==> src/rtl/v810_bus_ctlr.sv <==
// External-bus controller for the V810: decodes each bus cycle into a chip select,
// counts region wait states, and returns READYn/SZRQn. Unmapped accesses time out and report an error.
module v810_bus_ctlr #(
    parameter int ROM_WS  = 2,
    parameter int RAM_WS  = 0,
    parameter int IO_WS   = 1,
    parameter int TIMEOUT = 15
) (
    input  logic        CLK,
    input  logic        CE,
    input  logic        RES,
    input  logic [31:0] A,
    input  logic        MRQn,
    input  logic        RW,
    input  logic        BCYSTn,
    input  logic        DAn,
    output logic        READYn,
    output logic        SZRQn,
    output logic        ROM_CEn,
    output logic        RAM_CEn,
    output logic        IO_CEn,
    output logic        RAM_WEn,
    output logic        BUSERR,
    output logic [31:0] ERR_ADDR
);

    typedef enum logic [1:0] {S_IDLE, S_CNT, S_RDY} state_t;
    typedef enum logic [2:0] {R_NONE, R_RAM, R_ROM, R_IO, R_UNM} region_t;

    function automatic region_t decode(input logic [31:0] a);
        if (!a[31])                   return R_RAM;
        else if (a[31:20] == 12'hFFF) return R_ROM;
        else if (a[31:24] == 8'h80)   return R_IO;
        else                          return R_UNM;
    endfunction

    state_t      state_q, state_d;
    region_t     region_q, region_d;
    logic [31:0] addr_q, addr_d;
    logic        rw_q, rw_d;
    logic [7:0]  cnt_q, cnt_d;
    logic [7:0]  load;

    logic        ready_q, ready_d;
    logic        szrq_q, szrq_d;
    logic        rom_ce_q, rom_ce_d;
    logic        ram_ce_q, ram_ce_d;
    logic        io_ce_q, io_ce_d;
    logic        ram_we_q, ram_we_d;
    logic        buserr_q, buserr_d;
    logic [31:0] err_addr_q, err_addr_d;

    // The data strobe is observed by the system but carries no control meaning here.
    logic unused_dan;
    assign unused_dan = DAn;

    always_comb begin
        state_d  = state_q;
        region_d = region_q;
        addr_d   = addr_q;
        rw_d     = rw_q;
        cnt_d    = cnt_q;
        load     = 8'd0;
        case (state_q)
            S_IDLE: begin
                if (!BCYSTn) begin
                    addr_d = A;
                    rw_d   = RW;
                    if (MRQn) begin
                        region_d = R_NONE;
                        state_d  = S_RDY;
                    end else begin
                        region_d = decode(A);
                        case (region_d)
                            R_RAM:   load = 8'(RAM_WS);
                            R_ROM:   load = 8'(ROM_WS);
                            R_IO:    load = 8'(IO_WS);
                            default: load = 8'(TIMEOUT - 1);
                        endcase
                        // The counter holds the cycles still to wait before READYn;
                        // zero means READYn coincides with the first select cycle.
                        cnt_d   = load;
                        state_d = (load == 8'd0) ? S_RDY : S_CNT;
                    end
                end
            end
            S_CNT: begin
                if (cnt_q <= 8'd1) state_d = S_RDY;
                else               cnt_d   = cnt_q - 8'd1;
            end
            S_RDY:   state_d = S_IDLE;
            default: state_d = S_IDLE;
        endcase
    end

    // Outputs are registered from the next state so selects appear the cycle after acceptance.
    always_comb begin
        rom_ce_d   = !(state_d != S_IDLE && region_d == R_ROM);
        ram_ce_d   = !(state_d != S_IDLE && region_d == R_RAM);
        io_ce_d    = !(state_d != S_IDLE && region_d == R_IO);
        ram_we_d   = ram_ce_d | rw_d;
        ready_d    = (state_d != S_RDY);
        szrq_d     = !(state_d == S_RDY && region_d == R_ROM);
        buserr_d   = (state_d == S_RDY && region_d == R_UNM);
        err_addr_d = buserr_d ? addr_d : err_addr_q;
    end

    always_ff @(posedge CLK) begin
        if (RES) begin
            state_q    <= S_IDLE;
            region_q   <= R_NONE;
            addr_q     <= 32'd0;
            rw_q       <= 1'b1;
            cnt_q      <= 8'd0;
            ready_q    <= 1'b1;
            szrq_q     <= 1'b1;
            rom_ce_q   <= 1'b1;
            ram_ce_q   <= 1'b1;
            io_ce_q    <= 1'b1;
            ram_we_q   <= 1'b1;
            buserr_q   <= 1'b0;
            err_addr_q <= 32'd0;
        end else if (CE) begin
            state_q    <= state_d;
            region_q   <= region_d;
            addr_q     <= addr_d;
            rw_q       <= rw_d;
            cnt_q      <= cnt_d;
            ready_q    <= ready_d;
            szrq_q     <= szrq_d;
            rom_ce_q   <= rom_ce_d;
            ram_ce_q   <= ram_ce_d;
            io_ce_q    <= io_ce_d;
            ram_we_q   <= ram_we_d;
            buserr_q   <= buserr_d;
            err_addr_q <= err_addr_d;
        end
    end

    assign READYn   = ready_q;
    assign SZRQn    = szrq_q;
    assign ROM_CEn  = rom_ce_q;
    assign RAM_CEn  = ram_ce_q;
    assign IO_CEn   = io_ce_q;
    assign RAM_WEn  = ram_we_q;
    assign BUSERR   = buserr_q;
    assign ERR_ADDR = err_addr_q;

endmodule

==> config.mk <==
export PLATFORM = ihp-sg13g2
export DESIGN_NAME = v810_bus_ctlr
export DESIGN_NICKNAME = d
export VERILOG_FILES = /design/src/rtl/v810_bus_ctlr.sv
export SDC_FILE = /design/constraint.sdc
export NUM_CORES = 1
export LEC_CHECK = 0
export ABC_AREA = 0
export BUFFER_PORTS_ARGS = -buffer_cell sg13g2_buf_2
export CAP_MARGIN = 20
export CELL_PAD_IN_SITES_DETAIL_PLACEMENT = 1
export CELL_PAD_IN_SITES_GLOBAL_PLACEMENT = 1
export CORE_MARGIN = 20
export CORE_UTILIZATION = 49
export CTS_CLUSTER_DIAMETER = 200
export DETAILED_ROUTE_END_ITERATION = 8
export GPL_TIMING_DRIVEN = 1
export PLACE_DENSITY_LB_ADDON = 0.1
export SYNTH_ARGS = -nofsm -noshare
export SYNTH_HDL_FRONTEND = slang
export SYNTH_SLANG_ARGS = --single-unit
==> constraint.sdc <==
create_clock -name CLK -period 2.3 [get_ports CLK]
set_input_delay 0.115 -clock CLK [delete_from_list [all_inputs] [get_ports CLK]]
set_output_delay 0.115 -clock CLK [all_outputs]
set_load 0.005 [all_outputs]
==> impl_metrics.env, run 1 <==
export IMPL_cp_data_arrival_time_ns=2.13
export IMPL_final_setup_worst_slack_ns=0.375
export IMPL_grt_util_metal4_pct=0.0320
export IMPL_setup_total_negative_slack_ns=0
export IMPL_core_um2=16000
export IMPL_netlist_instances=510
export IMPL_post_cts_setup_buffer_count=0
export IMPL_vias_in_the_first_global_route=4310
export IMPL_critPathTopFamily="buffers and inverters"
export IMPL_hold_path_class="in -> reg"
export IMPL_post_dp_hpwl_um=12800
export IMPL_tap_cells=0
export IMPL_number_of_violations_reported_at_the_end_of_detailed_routing_iteration_0=147
export IMPL_totalWireLength_um=18200
export IMPL_status="complete, but fails checks"
export IMPL_maximum_number_of_pins_on_one_net_before_global_route_repair=17
export IMPL_worst_pin_slew_ns=0.359
export IMPL_start_kind="flop"
export IMPL_clkLatencyLatePin_ns=0.33
export IMPL_clk_root_buffer_cell="sg13g2_buf_4"
export IMPL_synth_top_area_cell="sg13g2_dfrbpq_1"
export IMPL_synth_distinct_cells=29
export IMPL_diodes=0
export IMPL_synth_common_cells="sg13g2_dfrbpq_1, sg13g2_a21oi_1, sg13g2_nand2_1"
export IMPL_htreeDepth=4
export IMPL_power_density_nw_per_um2=319
export IMPL_drv_cap=0
export IMPL_placement_rows=33
export IMPL_post_synth_top_area_fraction_pct=51.0
export IMPL_worst_clock_skew_ns=0.00512
export IMPL_clock_tree_buffer_depth=2
export IMPL_final_layout_size_suffix_gt1_share_pct=16.8
export IMPL_cts_made_buffers=17
export IMPL_chipWidth_um=169
export IMPL_layout_area_seq_um2=4160
export IMPL_grtUsageTotal_pct=8.76
export IMPL_synth_yosys_warnings=1
export IMPL_synth_area_um2=8160
export IMPL_finalCritPeriodShare_pct=83.7
export IMPL_leading_cell_types_by_total_area_after_synthesis="sg13g2_dfrbpq_1, sg13g2_a21oi_1, sg13g2_and2_1, sg13g2_nand2_1, sg13g2_nor3_2"
export IMPL_vias=4051
export IMPL_drc_errors=0
export IMPL_antenna_found_initial=0
export IMPL_cp_buffers_inverters=3
export IMPL_synthMostInstantiatedCell="sg13g2_dfrbpq_1"
export IMPL_number_of_clock_sinks_seen_by_cts=85
export IMPL_synth_seq_cells=85
export IMPL_critical_path_top_cell_by_count="sg13g2_buf_1"
export IMPL_achievable_frequency_mhz=519
export IMPL_finalNetCount=766
export IMPL_multi_input_comb_area_um2=3440
export IMPL_synthToLayoutAreaGrowth_pct=26.1
export IMPL_cts_tree="done"
export IMPL_minimum_clock_period_ns=1.93
export IMPL_num_io_pins=78
export IMPL_sequential_element_share_of_the_synthesized_area_pct=51.0
export IMPL_r2r_setup_slack_ns=0.37
export IMPL_place_worst_setup_slack_ns=0.389
export IMPL_cp_cell_sequence="or3_1 -> buf_1 -> nand2_1 -> a221oi_1 -> buf_1 -> buf_1 -> nor2_1 -> nor3_1"
export IMPL_slew_headroom_pct=85.7
export IMPL_grt_most_used_layer="Metal2"
export IMPL_initial_core_utilization_pct=50.9
export IMPL_synth_main_ff_cell="sg13g2_dfrbpq_1"
export IMPL_drt_pass1_iter_count=4
export IMPL_crit_slowest_cell="sg13g2_a221oi_1"
export IMPL_clk_pin_slew_worst_paths_ns=0.04
export IMPL_criticalPathCategory="reg -> reg"
export IMPL_cp_data_required_time_ns=2.50
export IMPL_metal3_layer_usage_reported_by_global_route_pct=12.2
export IMPL_routed_via_density=5.50
export IMPL_leak_nw=336
export IMPL_worst_path_largest_cell_delay_ns=0.32
export IMPL_finalSetupViolCount=0
export IMPL_endpoint_kind="flop"
export IMPL_syn_avg_cell_area_um2=16.0
export IMPL_max_vdd_ir_drop_mv=3.82
export IMPL_violated_checks="max-fanout violations"
export IMPL_timing_critical_path_fanout_max=8
export IMPL_die_area_um2=28600
export IMPL_n_fill_cell=1084
export IMPL_rsz0062_at_grt="no"
export IMPL_gr_usage_metal2_pct=24.3
export IMPL_overflow=0
export IMPL_chipHeight_um=169
export IMPL_global_route_wire_length_before_repair_um=28600
export IMPL_drv_fanout=1
export IMPL_port_buffers=76
export IMPL_routedWlPerCell_um=24.7
export IMPL_number_of_hold_violations_in_the_final_report=0
export IMPL_drt_antenna_violating_nets=0
export IMPL_gp_congestion=0.491
export IMPL_drv_slew=0
[area by class of cell]
type | instances | area share [%]
sequential | 85 | 40.5
clock buffer | 17 | 3.81
tie | 85 | 6.00
inverter | 8 | 0.423
multi-input combinational | 374 | 33.5
timing repair buffer | 156 | 15.3
clock inverter | 11 | 0.582
[tightest hold or removal path, delay by kind of cell]
kind	cells	cell delay, ns
buffers and inverters	1	0.10
AOI/OAI and AO/OA	1	0.05
and+or+nand+nor	2	0.10
[final timing paths]
path | from | endpoint | cells after the start
worst max-delay path | state_q[0] | ERR_ADDR[10] | 8
worst min-delay path | MRQn | region_q[2] | 4
worst max register to register | state_q[0] | ERR_ADDR[10] | 8
worst min register to register | cnt_q[7] | cnt_q[7] | 2
[sequential cells by signal (all words and copies together) (netlist names), 2 cells and up]
register	flops
state_q	2
region_q	3
cnt_q	8
ERR_ADDR	32
addr_q	32
[cell families after synthesis]
family | count (synthesis) | share of synthesized area (%)
multiplexers | 1 | 0.222
other | 1 | 0.0889
AO/OA/AOI/OAI | 106 | 12.1
AND/OR/NAND/NOR | 267 | 29.9
flip-flops | 85 | 51.0
buffers and inverters | 50 | 6.71
[power by group]
group / switching (W) / internal [W]
Sequential: 0.0000174 / 0.00204
Combinational: 0.000165 / 0.000115
Clock: 0.000407 / 0.000539
[repair_timing]
item,in CTS,in global routing
hold buffers,33,0
gates resized for setup,0,0
hold endpoints to repair,34,0
[cell usage in the layout, fill, tap and decap left out, drive strengths merged]
cell type and count:
dlygate4sd3 33, nand3 5, nand2b 2, nor2b 6, a21oi 78, mux2 1, a22oi 5, and2 67
buf 140, nor3 43, tiehi 85, and3 1, or3 2, o21ai 19, dfrbpq 85, nand4 5
nand3b 1, or2 2, a21o 2, inv 19, a221oi 2, nand2 76, nor2 54, nor4 3
[per-stage QoR]
stage          utilization [%]  cells  hold WS, ns  power [W]  instance area [um^2]
2_1_floorplan                -    594        0.221    0.00223                  8770
3_3_place_gp              57.9    675        0.270    0.00230                  9300
3_5_place_dp              57.9    675        0.282    0.00231                  9300
4_1_cts                   64.1    736       0.0447    0.00330                 10300
5_1_grt                   64.1    736       0.0545    0.00339                 10300
6_report                  64.1    736       0.0662    0.00328                 10300
[per-layer routing]
layer | up-vias | wire length, um
Metal3 | 76 | 7220
Metal2 | 1857 | 10600
Metal1 | 2118 | -
Metal4 | 0 | 351
Metal5 | - | 0
No activity file was read; power rests on OpenSTA's default activity.
==> inputs of run 2 (changes only) <==
CORE_UTILIZATION = 45   (was 49)
clock period = 1.94 ns   (was 2.3 ns; I/O delays follow)
==> run 2 against run 1 <==
Effect of this change:
- the flow still finishes with violations (max-fanout violations)
- global-route usage down 0.75 points
- sequential share of layout area down 0.26 points
- final cell count up 1.2%
- maximum frequency up 11%
- setup slack worse by 0.18 ns
- wire length down 3.3%
- register-to-register slack worse by 0.18 ns
- clock power up 17%
- critical endpoint is now ERR_ADDR[22]
- largest power group unchanged
- highest routed layer unchanged
==> impl_metrics.env, run 2 (synthesis results as in run 1) <==
export IMPL_final_setup_worst_slack_ns=0.200
export IMPL_cts_made_buffers=17
export IMPL_violated_checks="max-fanout violations"
export IMPL_diodes=0
export IMPL_timing_hold_worst_start="CE"
export IMPL_grtUsageTotal_pct=8.01
export IMPL_endpoint_kind="flop"
export IMPL_rr_startpoint="cnt_q[1]"
export IMPL_gp_congestion=0.482
export IMPL_hold_end="region_q[0]"
export IMPL_finalCritPeriodShare_pct=89.7
export IMPL_criticalPathCategory="reg -> reg"
export IMPL_n_fill_cell=1211
export IMPL_number_of_hold_violations_in_the_final_report=0
export IMPL_chipWidth_um=175
export IMPL_finalNetCount=775
export IMPL_overflow=0
export IMPL_cp_data_required_time_ns=2.15
export IMPL_route_layer_metal2_wl_um=10200
export IMPL_number_of_clock_sinks_seen_by_cts=85
export IMPL_die_area_um2=30500
export IMPL_place_worst_setup_slack_ns=0.0354
export IMPL_post_dp_hpwl_um=13200
export IMPL_power_density_nw_per_um2=374
export IMPL_minimum_clock_period_ns=1.74
export IMPL_postLayoutCoreUtil_pct=60.0
export IMPL_core_um2=17300
export IMPL_clk_pin_slew_worst_paths_ns=0.04
export IMPL_clock_tree_buffer_depth=2
export IMPL_clk_root_buffer_cell="sg13g2_buf_4"
export IMPL_worst_pin_slew_ns=0.334
export IMPL_clkLatencyLatePin_ns=0.34
export IMPL_layout_cells_most_common_list="sg13g2_dfrbpq_1, sg13g2_tiehi, sg13g2_a21oi_1, sg13g2_buf_2, sg13g2_nand2_1"
export IMPL_routedWlPerCell_um=23.6
export IMPL_cts_tree="done"
export IMPL_drt_antenna_violating_nets=0
export IMPL_metal3RoutedLength_um=7060
export IMPL_port_buffers=76
export IMPL_layout_area_seq_um2=4160
export IMPL_achievable_frequency_mhz=575
export IMPL_hold_path_class="in -> reg"
export IMPL_max_vdd_ir_drop_mv=5.75
export IMPL_vias_in_the_first_global_route=4319
export IMPL_cp_data_arrival_time_ns=1.95
export IMPL_antenna_found_initial=0
export IMPL_tap_cells=0
export IMPL_final_layout_size_suffix_gt1_share_pct=16.8
export IMPL_timing_critical_path_fanout_max=8
export IMPL_worstHoldPathCells=4
export IMPL_setup_total_negative_slack_ns=0
export IMPL_post_layout_total_power_w=0.00387
export IMPL_num_io_pins=78
export IMPL_length_in_cells_of_the_worst_reg_to_reg_path=10
export IMPL_status="complete, but fails checks"
export IMPL_placement_rows=34
export IMPL_synthToLayoutAreaGrowth_pct=26.9
export IMPL_drc_errors=0
export IMPL_hold_ws_ns=0.0217
export IMPL_vias=3976
export IMPL_route_metal4_wl_um=300
export IMPL_initial_core_utilization_pct=47.3
export IMPL_routed_via_density=5.34
export IMPL_global_route_wire_length_before_repair_um=28300
export IMPL_finalSetupViolCount=0
export IMPL_drt_pass1_iter_count=4
export IMPL_drv_slew=0
export IMPL_start_kind="flop"
export IMPL_slew_headroom_pct=86.7
export IMPL_htreeDepth=4
export IMPL_chipHeight_um=175
export IMPL_multi_input_comb_area_um2=3440
export IMPL_maximum_number_of_pins_on_one_net_before_global_route_repair=17
export IMPL_r2r_setup_slack_ns=0.20
export IMPL_worst_clock_skew_ns=0.00671
export IMPL_timing_rr_end="ERR_ADDR[22]"
export IMPL_rsz0062_at_grt="no"
export IMPL_drv_fanout=1
export IMPL_drv_cap=0
export IMPL_number_of_violations_reported_at_the_end_of_detailed_routing_iteration_0=139
export IMPL_ctsResizeCount=0
export IMPL_totalWireLength_um=17600
export IMPL_leak_nw=404
[run 2: cell count changes in the layout (fill, tap and decap cells not counted)]
cell          previous run  this run
sg13g2_buf_2            76        77
sg13g2_buf_1            47        55
[run 2: layout make-up]
cell class | instances | share of cell area, %
flip-flops and latches | 85 | 40.2
multi-input cells | 374 | 33.3
repair buffers | 165 | 15.8
tie cells | 85 | 5.96
clock buffers | 17 | 3.78
clock inverters | 11 | 0.578
inverters | 8 | 0.420
[run 2: worst max-delay path by stage]
| stage | start | end | slack (ns) | cells past startpoint |
|---|---|---|---|---|
| after CTS | cnt_q[1] | ERR_ADDR[2] | 0.02 | 8 |
| after detailed placement | cnt_q[1] | ERR_ADDR[2] | 0.04 | 8 |
| after floorplan | state_q[0] | ERR_ADDR[13] | 0.59 | 11 |
| after global placement | state_q[0] | ERR_ADDR[28] | 0.1 | 8 |
| after global routing | cnt_q[1] | ERR_ADDR[2] | 0.02 | 9 |
| final | cnt_q[1] | ERR_ADDR[22] | 0.20 | 10 |
[run 2: through the flow]
stage	area, um^2	instances
3_3_place_gp	9350	682
4_1_cts	10300	743
6_report	10400	745
5_1_grt	10400	745
2_1_floorplan	8770	594
3_5_place_dp	9350	682
[run 2: layer usage]
| layer | track usage (%) | share of wire (%) | vias to the layer above |
|---|---|---|---|
| Metal3 | 11.5 | 40 | 54 |
| Metal2 | 21.7 | 58 | 1782 |
| Metal5 | 0 | 0 | - |
| Metal4 | 0.0295 | 1.7 | 0 |
| Metal1 | - | - | 2140 |
[run 2: power by group]
group / total (W) / internal, W / switching, W
clock: 0.00111 / 0.000640 / 0.000472
combinational: 0.000326 / 0.000137 / 0.000189
sequential: 0.00244 / 0.00242 / 0.0000196
[run 2: repair_timing]
item | in CTS | in global routing
hold buffers | 33 | 0
setup buffers | 0 | 2
endpoints found under the hold margin | 35 | 0
endpoints found under the setup margin | 0 | 24
[run 2: critical path, stage by stage, from the launching register on]
cell and delay [ns]:
sg13g2_dfrbpq_1 0.21, sg13g2_nor4_1 0.30, sg13g2_nand3_1 0.18, sg13g2_or2_1 0.13
sg13g2_a221oi_1 0.08, sg13g2_buf_2 0.14, sg13g2_buf_1 0.08, sg13g2_buf_1 0.13
sg13g2_buf_1 0.18, sg13g2_nor2_1 0.08, sg13g2_nor3_2 0.09
==> inputs of run 3 (changes only) <==
CORE_UTILIZATION = 25   (was 45)
SLEW_MARGIN = 25   (was unset)
==> run 3 against run 2 <==
Effect of this change:
- first-iteration DRC count down 25%
- the run still ends with max-fanout violations unresolved
- largest power group unchanged
- sequential share of layout area is 1.4 points lower
- sequential cell count stayed put
==> impl_metrics.env, run 3 (synthesis results as in run 1) <==
export IMPL_status="complete, but fails checks"
export IMPL_violated_checks="max-fanout violations"
export IMPL_clock_tree_buffer_depth=2
export IMPL_totalWireLength_um=19100
export IMPL_achievable_frequency_mhz=585
export IMPL_critical_path_depth=8
export IMPL_chipWidth_um=221
export IMPL_placedCellCount=682
export IMPL_worst_clock_skew_ns=0.00968
export IMPL_endpoint_kind="flop"
export IMPL_cp_data_required_time_ns=2.12
export IMPL_initial_core_utilization_pct=25.5
export IMPL_hold_path_class="in -> reg"
export IMPL_post_dp_hpwl_um=14700
export IMPL_post_cts_setup_buffer_count=0
export IMPL_drt_antenna_violating_nets=0
export IMPL_critical_path_top_cell_by_count="sg13g2_buf_1"
export IMPL_core_um2=32100
export IMPL_port_buffers=76
export IMPL_start_kind="flop"
export IMPL_instances_no_fill=745
export IMPL_n_fill_cell=2332
export IMPL_finalNetCount=775
export IMPL_leak_nw=1330
export IMPL_number_of_clock_sinks_seen_by_cts=85
export IMPL_htreeDepth=4
export IMPL_global_route_wire_length_before_repair_um=30000
export IMPL_finalSetupViolCount=0
export IMPL_clk_root_buffer_cell="sg13g2_buf_8"
export IMPL_chipHeight_um=221
export IMPL_layout_cells_most_common_list="sg13g2_dfrbpq_1, sg13g2_tiehi, sg13g2_a21oi_1, sg13g2_buf_2, sg13g2_nand2_1"
export IMPL_worstHoldPathCells=4
export IMPL_critPathTopFamily="buffers and inverters"
export IMPL_grtUsageTotal_pct=5.46
export IMPL_setup_total_negative_slack_ns=0
export IMPL_cts_tree="done"
export IMPL_vias_in_the_first_global_route=4451
export IMPL_drt_pass1_iter_count=4
export IMPL_rsz0062_at_grt="no"
export IMPL_crit_slowest_cell="sg13g2_dlygate4sd3_1"
export IMPL_criticalPathCategory="reg -> reg"
export IMPL_cts_made_buffers=17
export IMPL_final_layout_size_suffix_gt1_share_pct=17.0
export IMPL_cp_data_arrival_time_ns=1.89
export IMPL_multi_input_comb_area_um2=3440
export IMPL_antenna_found_initial=0
export IMPL_clk_pin_slew_worst_paths_ns=0.03
export IMPL_number_of_hold_violations_in_the_final_report=0
export IMPL_vias=3915
export IMPL_minimum_clock_period_ns=1.71
export IMPL_max_vdd_ir_drop_mv=7.57
export IMPL_number_of_violations_reported_at_the_end_of_detailed_routing_iteration_0=104
export IMPL_drv_fanout=1
export IMPL_maximum_number_of_pins_on_one_net_before_global_route_repair=17
export IMPL_tap_cells=0
export IMPL_cp_cell_sequence="nor3_2 -> buf_1 -> nand2_1 -> buf_1 -> buf_1 -> nand2_1 -> a21oi_1 -> dlygate4sd3_1"
export IMPL_worst_path_largest_cell_delay_ns=0.38
export IMPL_routedWlPerCell_um=25.6
export IMPL_diodes=0
export IMPL_die_area_um2=48700
export IMPL_placement_rows=47
export IMPL_finalCritPeriodShare_pct=88.2
export IMPL_overflow=0
export IMPL_worst_pin_slew_ns=0.360
export IMPL_timing_critical_path_fanout_max=8
export IMPL_slew_headroom_pct=85.6
export IMPL_synthToLayoutAreaGrowth_pct=31.6
export IMPL_cp_buffers_inverters=4
export IMPL_drv_slew=0
export IMPL_clkLatencyLatePin_ns=0.30
export IMPL_length_in_cells_of_the_worst_reg_to_reg_path=8
export IMPL_layout_area_seq_um2=4160
export IMPL_gp_congestion=0.479
export IMPL_num_io_pins=78
export IMPL_power_density_nw_per_um2=430
export IMPL_drv_cap=0
export IMPL_drc_errors=0
export IMPL_routed_via_density=5.26
-- run 3: changes by cell type in the layout (fill, tap and decap cells not counted), sizes merged --
cell / delta
dlygate4sd3: +2
buf: -2
-- run 3: through the flow --
step / instance area [um^2] / setup slack, ns / hold slack, ns / total power, W / utilization (%)
2_1_floorplan: 8770 / 0.593 / 0.203 / 0.00264 / -
3_3_place_gp: 9360 / 0.250 / 0.271 / 0.00275 / 29.2
3_5_place_dp: 9360 / 0.207 / 0.273 / 0.00276 / 29.2
4_1_cts: 10700 / 0.201 / 0.0555 / 0.00469 / 33.5
5_1_grt: 10700 / 0.0591 / 0.0701 / 0.00480 / 33.5
6_report: 10700 / 0.229 / 0.0749 / 0.00462 / 33.5
-- run 3: power by group --
group | switching (W) | internal, W | total (W)
combinational | 0.000194 | 0.000141 | 0.000335
clock | 0.000595 | 0.00125 | 0.00185
sequential | 0.0000194 | 0.00242 | 0.00244
-- run 3: layer usage --
metal	routed length, um	vias to the layer above	part of all wire [%]	GRT usage, %
Metal1	-	2141	-	-
Metal2	10300	1757	54	13.3
Metal3	8650	17	45	9.04
Metal4	126	0	0.66	0
Metal5	0	-	0	0
-- run 3: repair_timing --
item,in CTS,in global routing
hold buffers,35,0
resized for setup,0,0
hold endpoints to repair,34,0
-- run 3: path summary, 6_finish.rpt --
| path | startpoint | end | slack, ns |
|---|---|---|---|
| worst min-delay path | MRQn | region_q[2] | 0.07 |
| worst max-delay path | state_q[0] | addr_q[9] | 0.23 |
| worst min register to register | cnt_q[7] | cnt_q[7] | 0.28 |
| worst max register to register | state_q[0] | addr_q[9] | 0.23 |
-- run 3: area by class of cell --
cell class	count	share of cell area, %
inverter	8	0.405
clock inverter	11	0.557
multi-input combinational	374	32.1
tie	85	5.74
timing repair buffer	165	15.5
sequential	85	38.8
clock buffer	17	6.98
-- run 3: tightest hold or removal path: cells and delay by family --
| kind | cells | cell delay, ns |
|---|---|---|
| simple gates | 2 | 0.09 |
| buf+inv | 1 | 0.10 |
| compound gates | 1 | 0.05 |
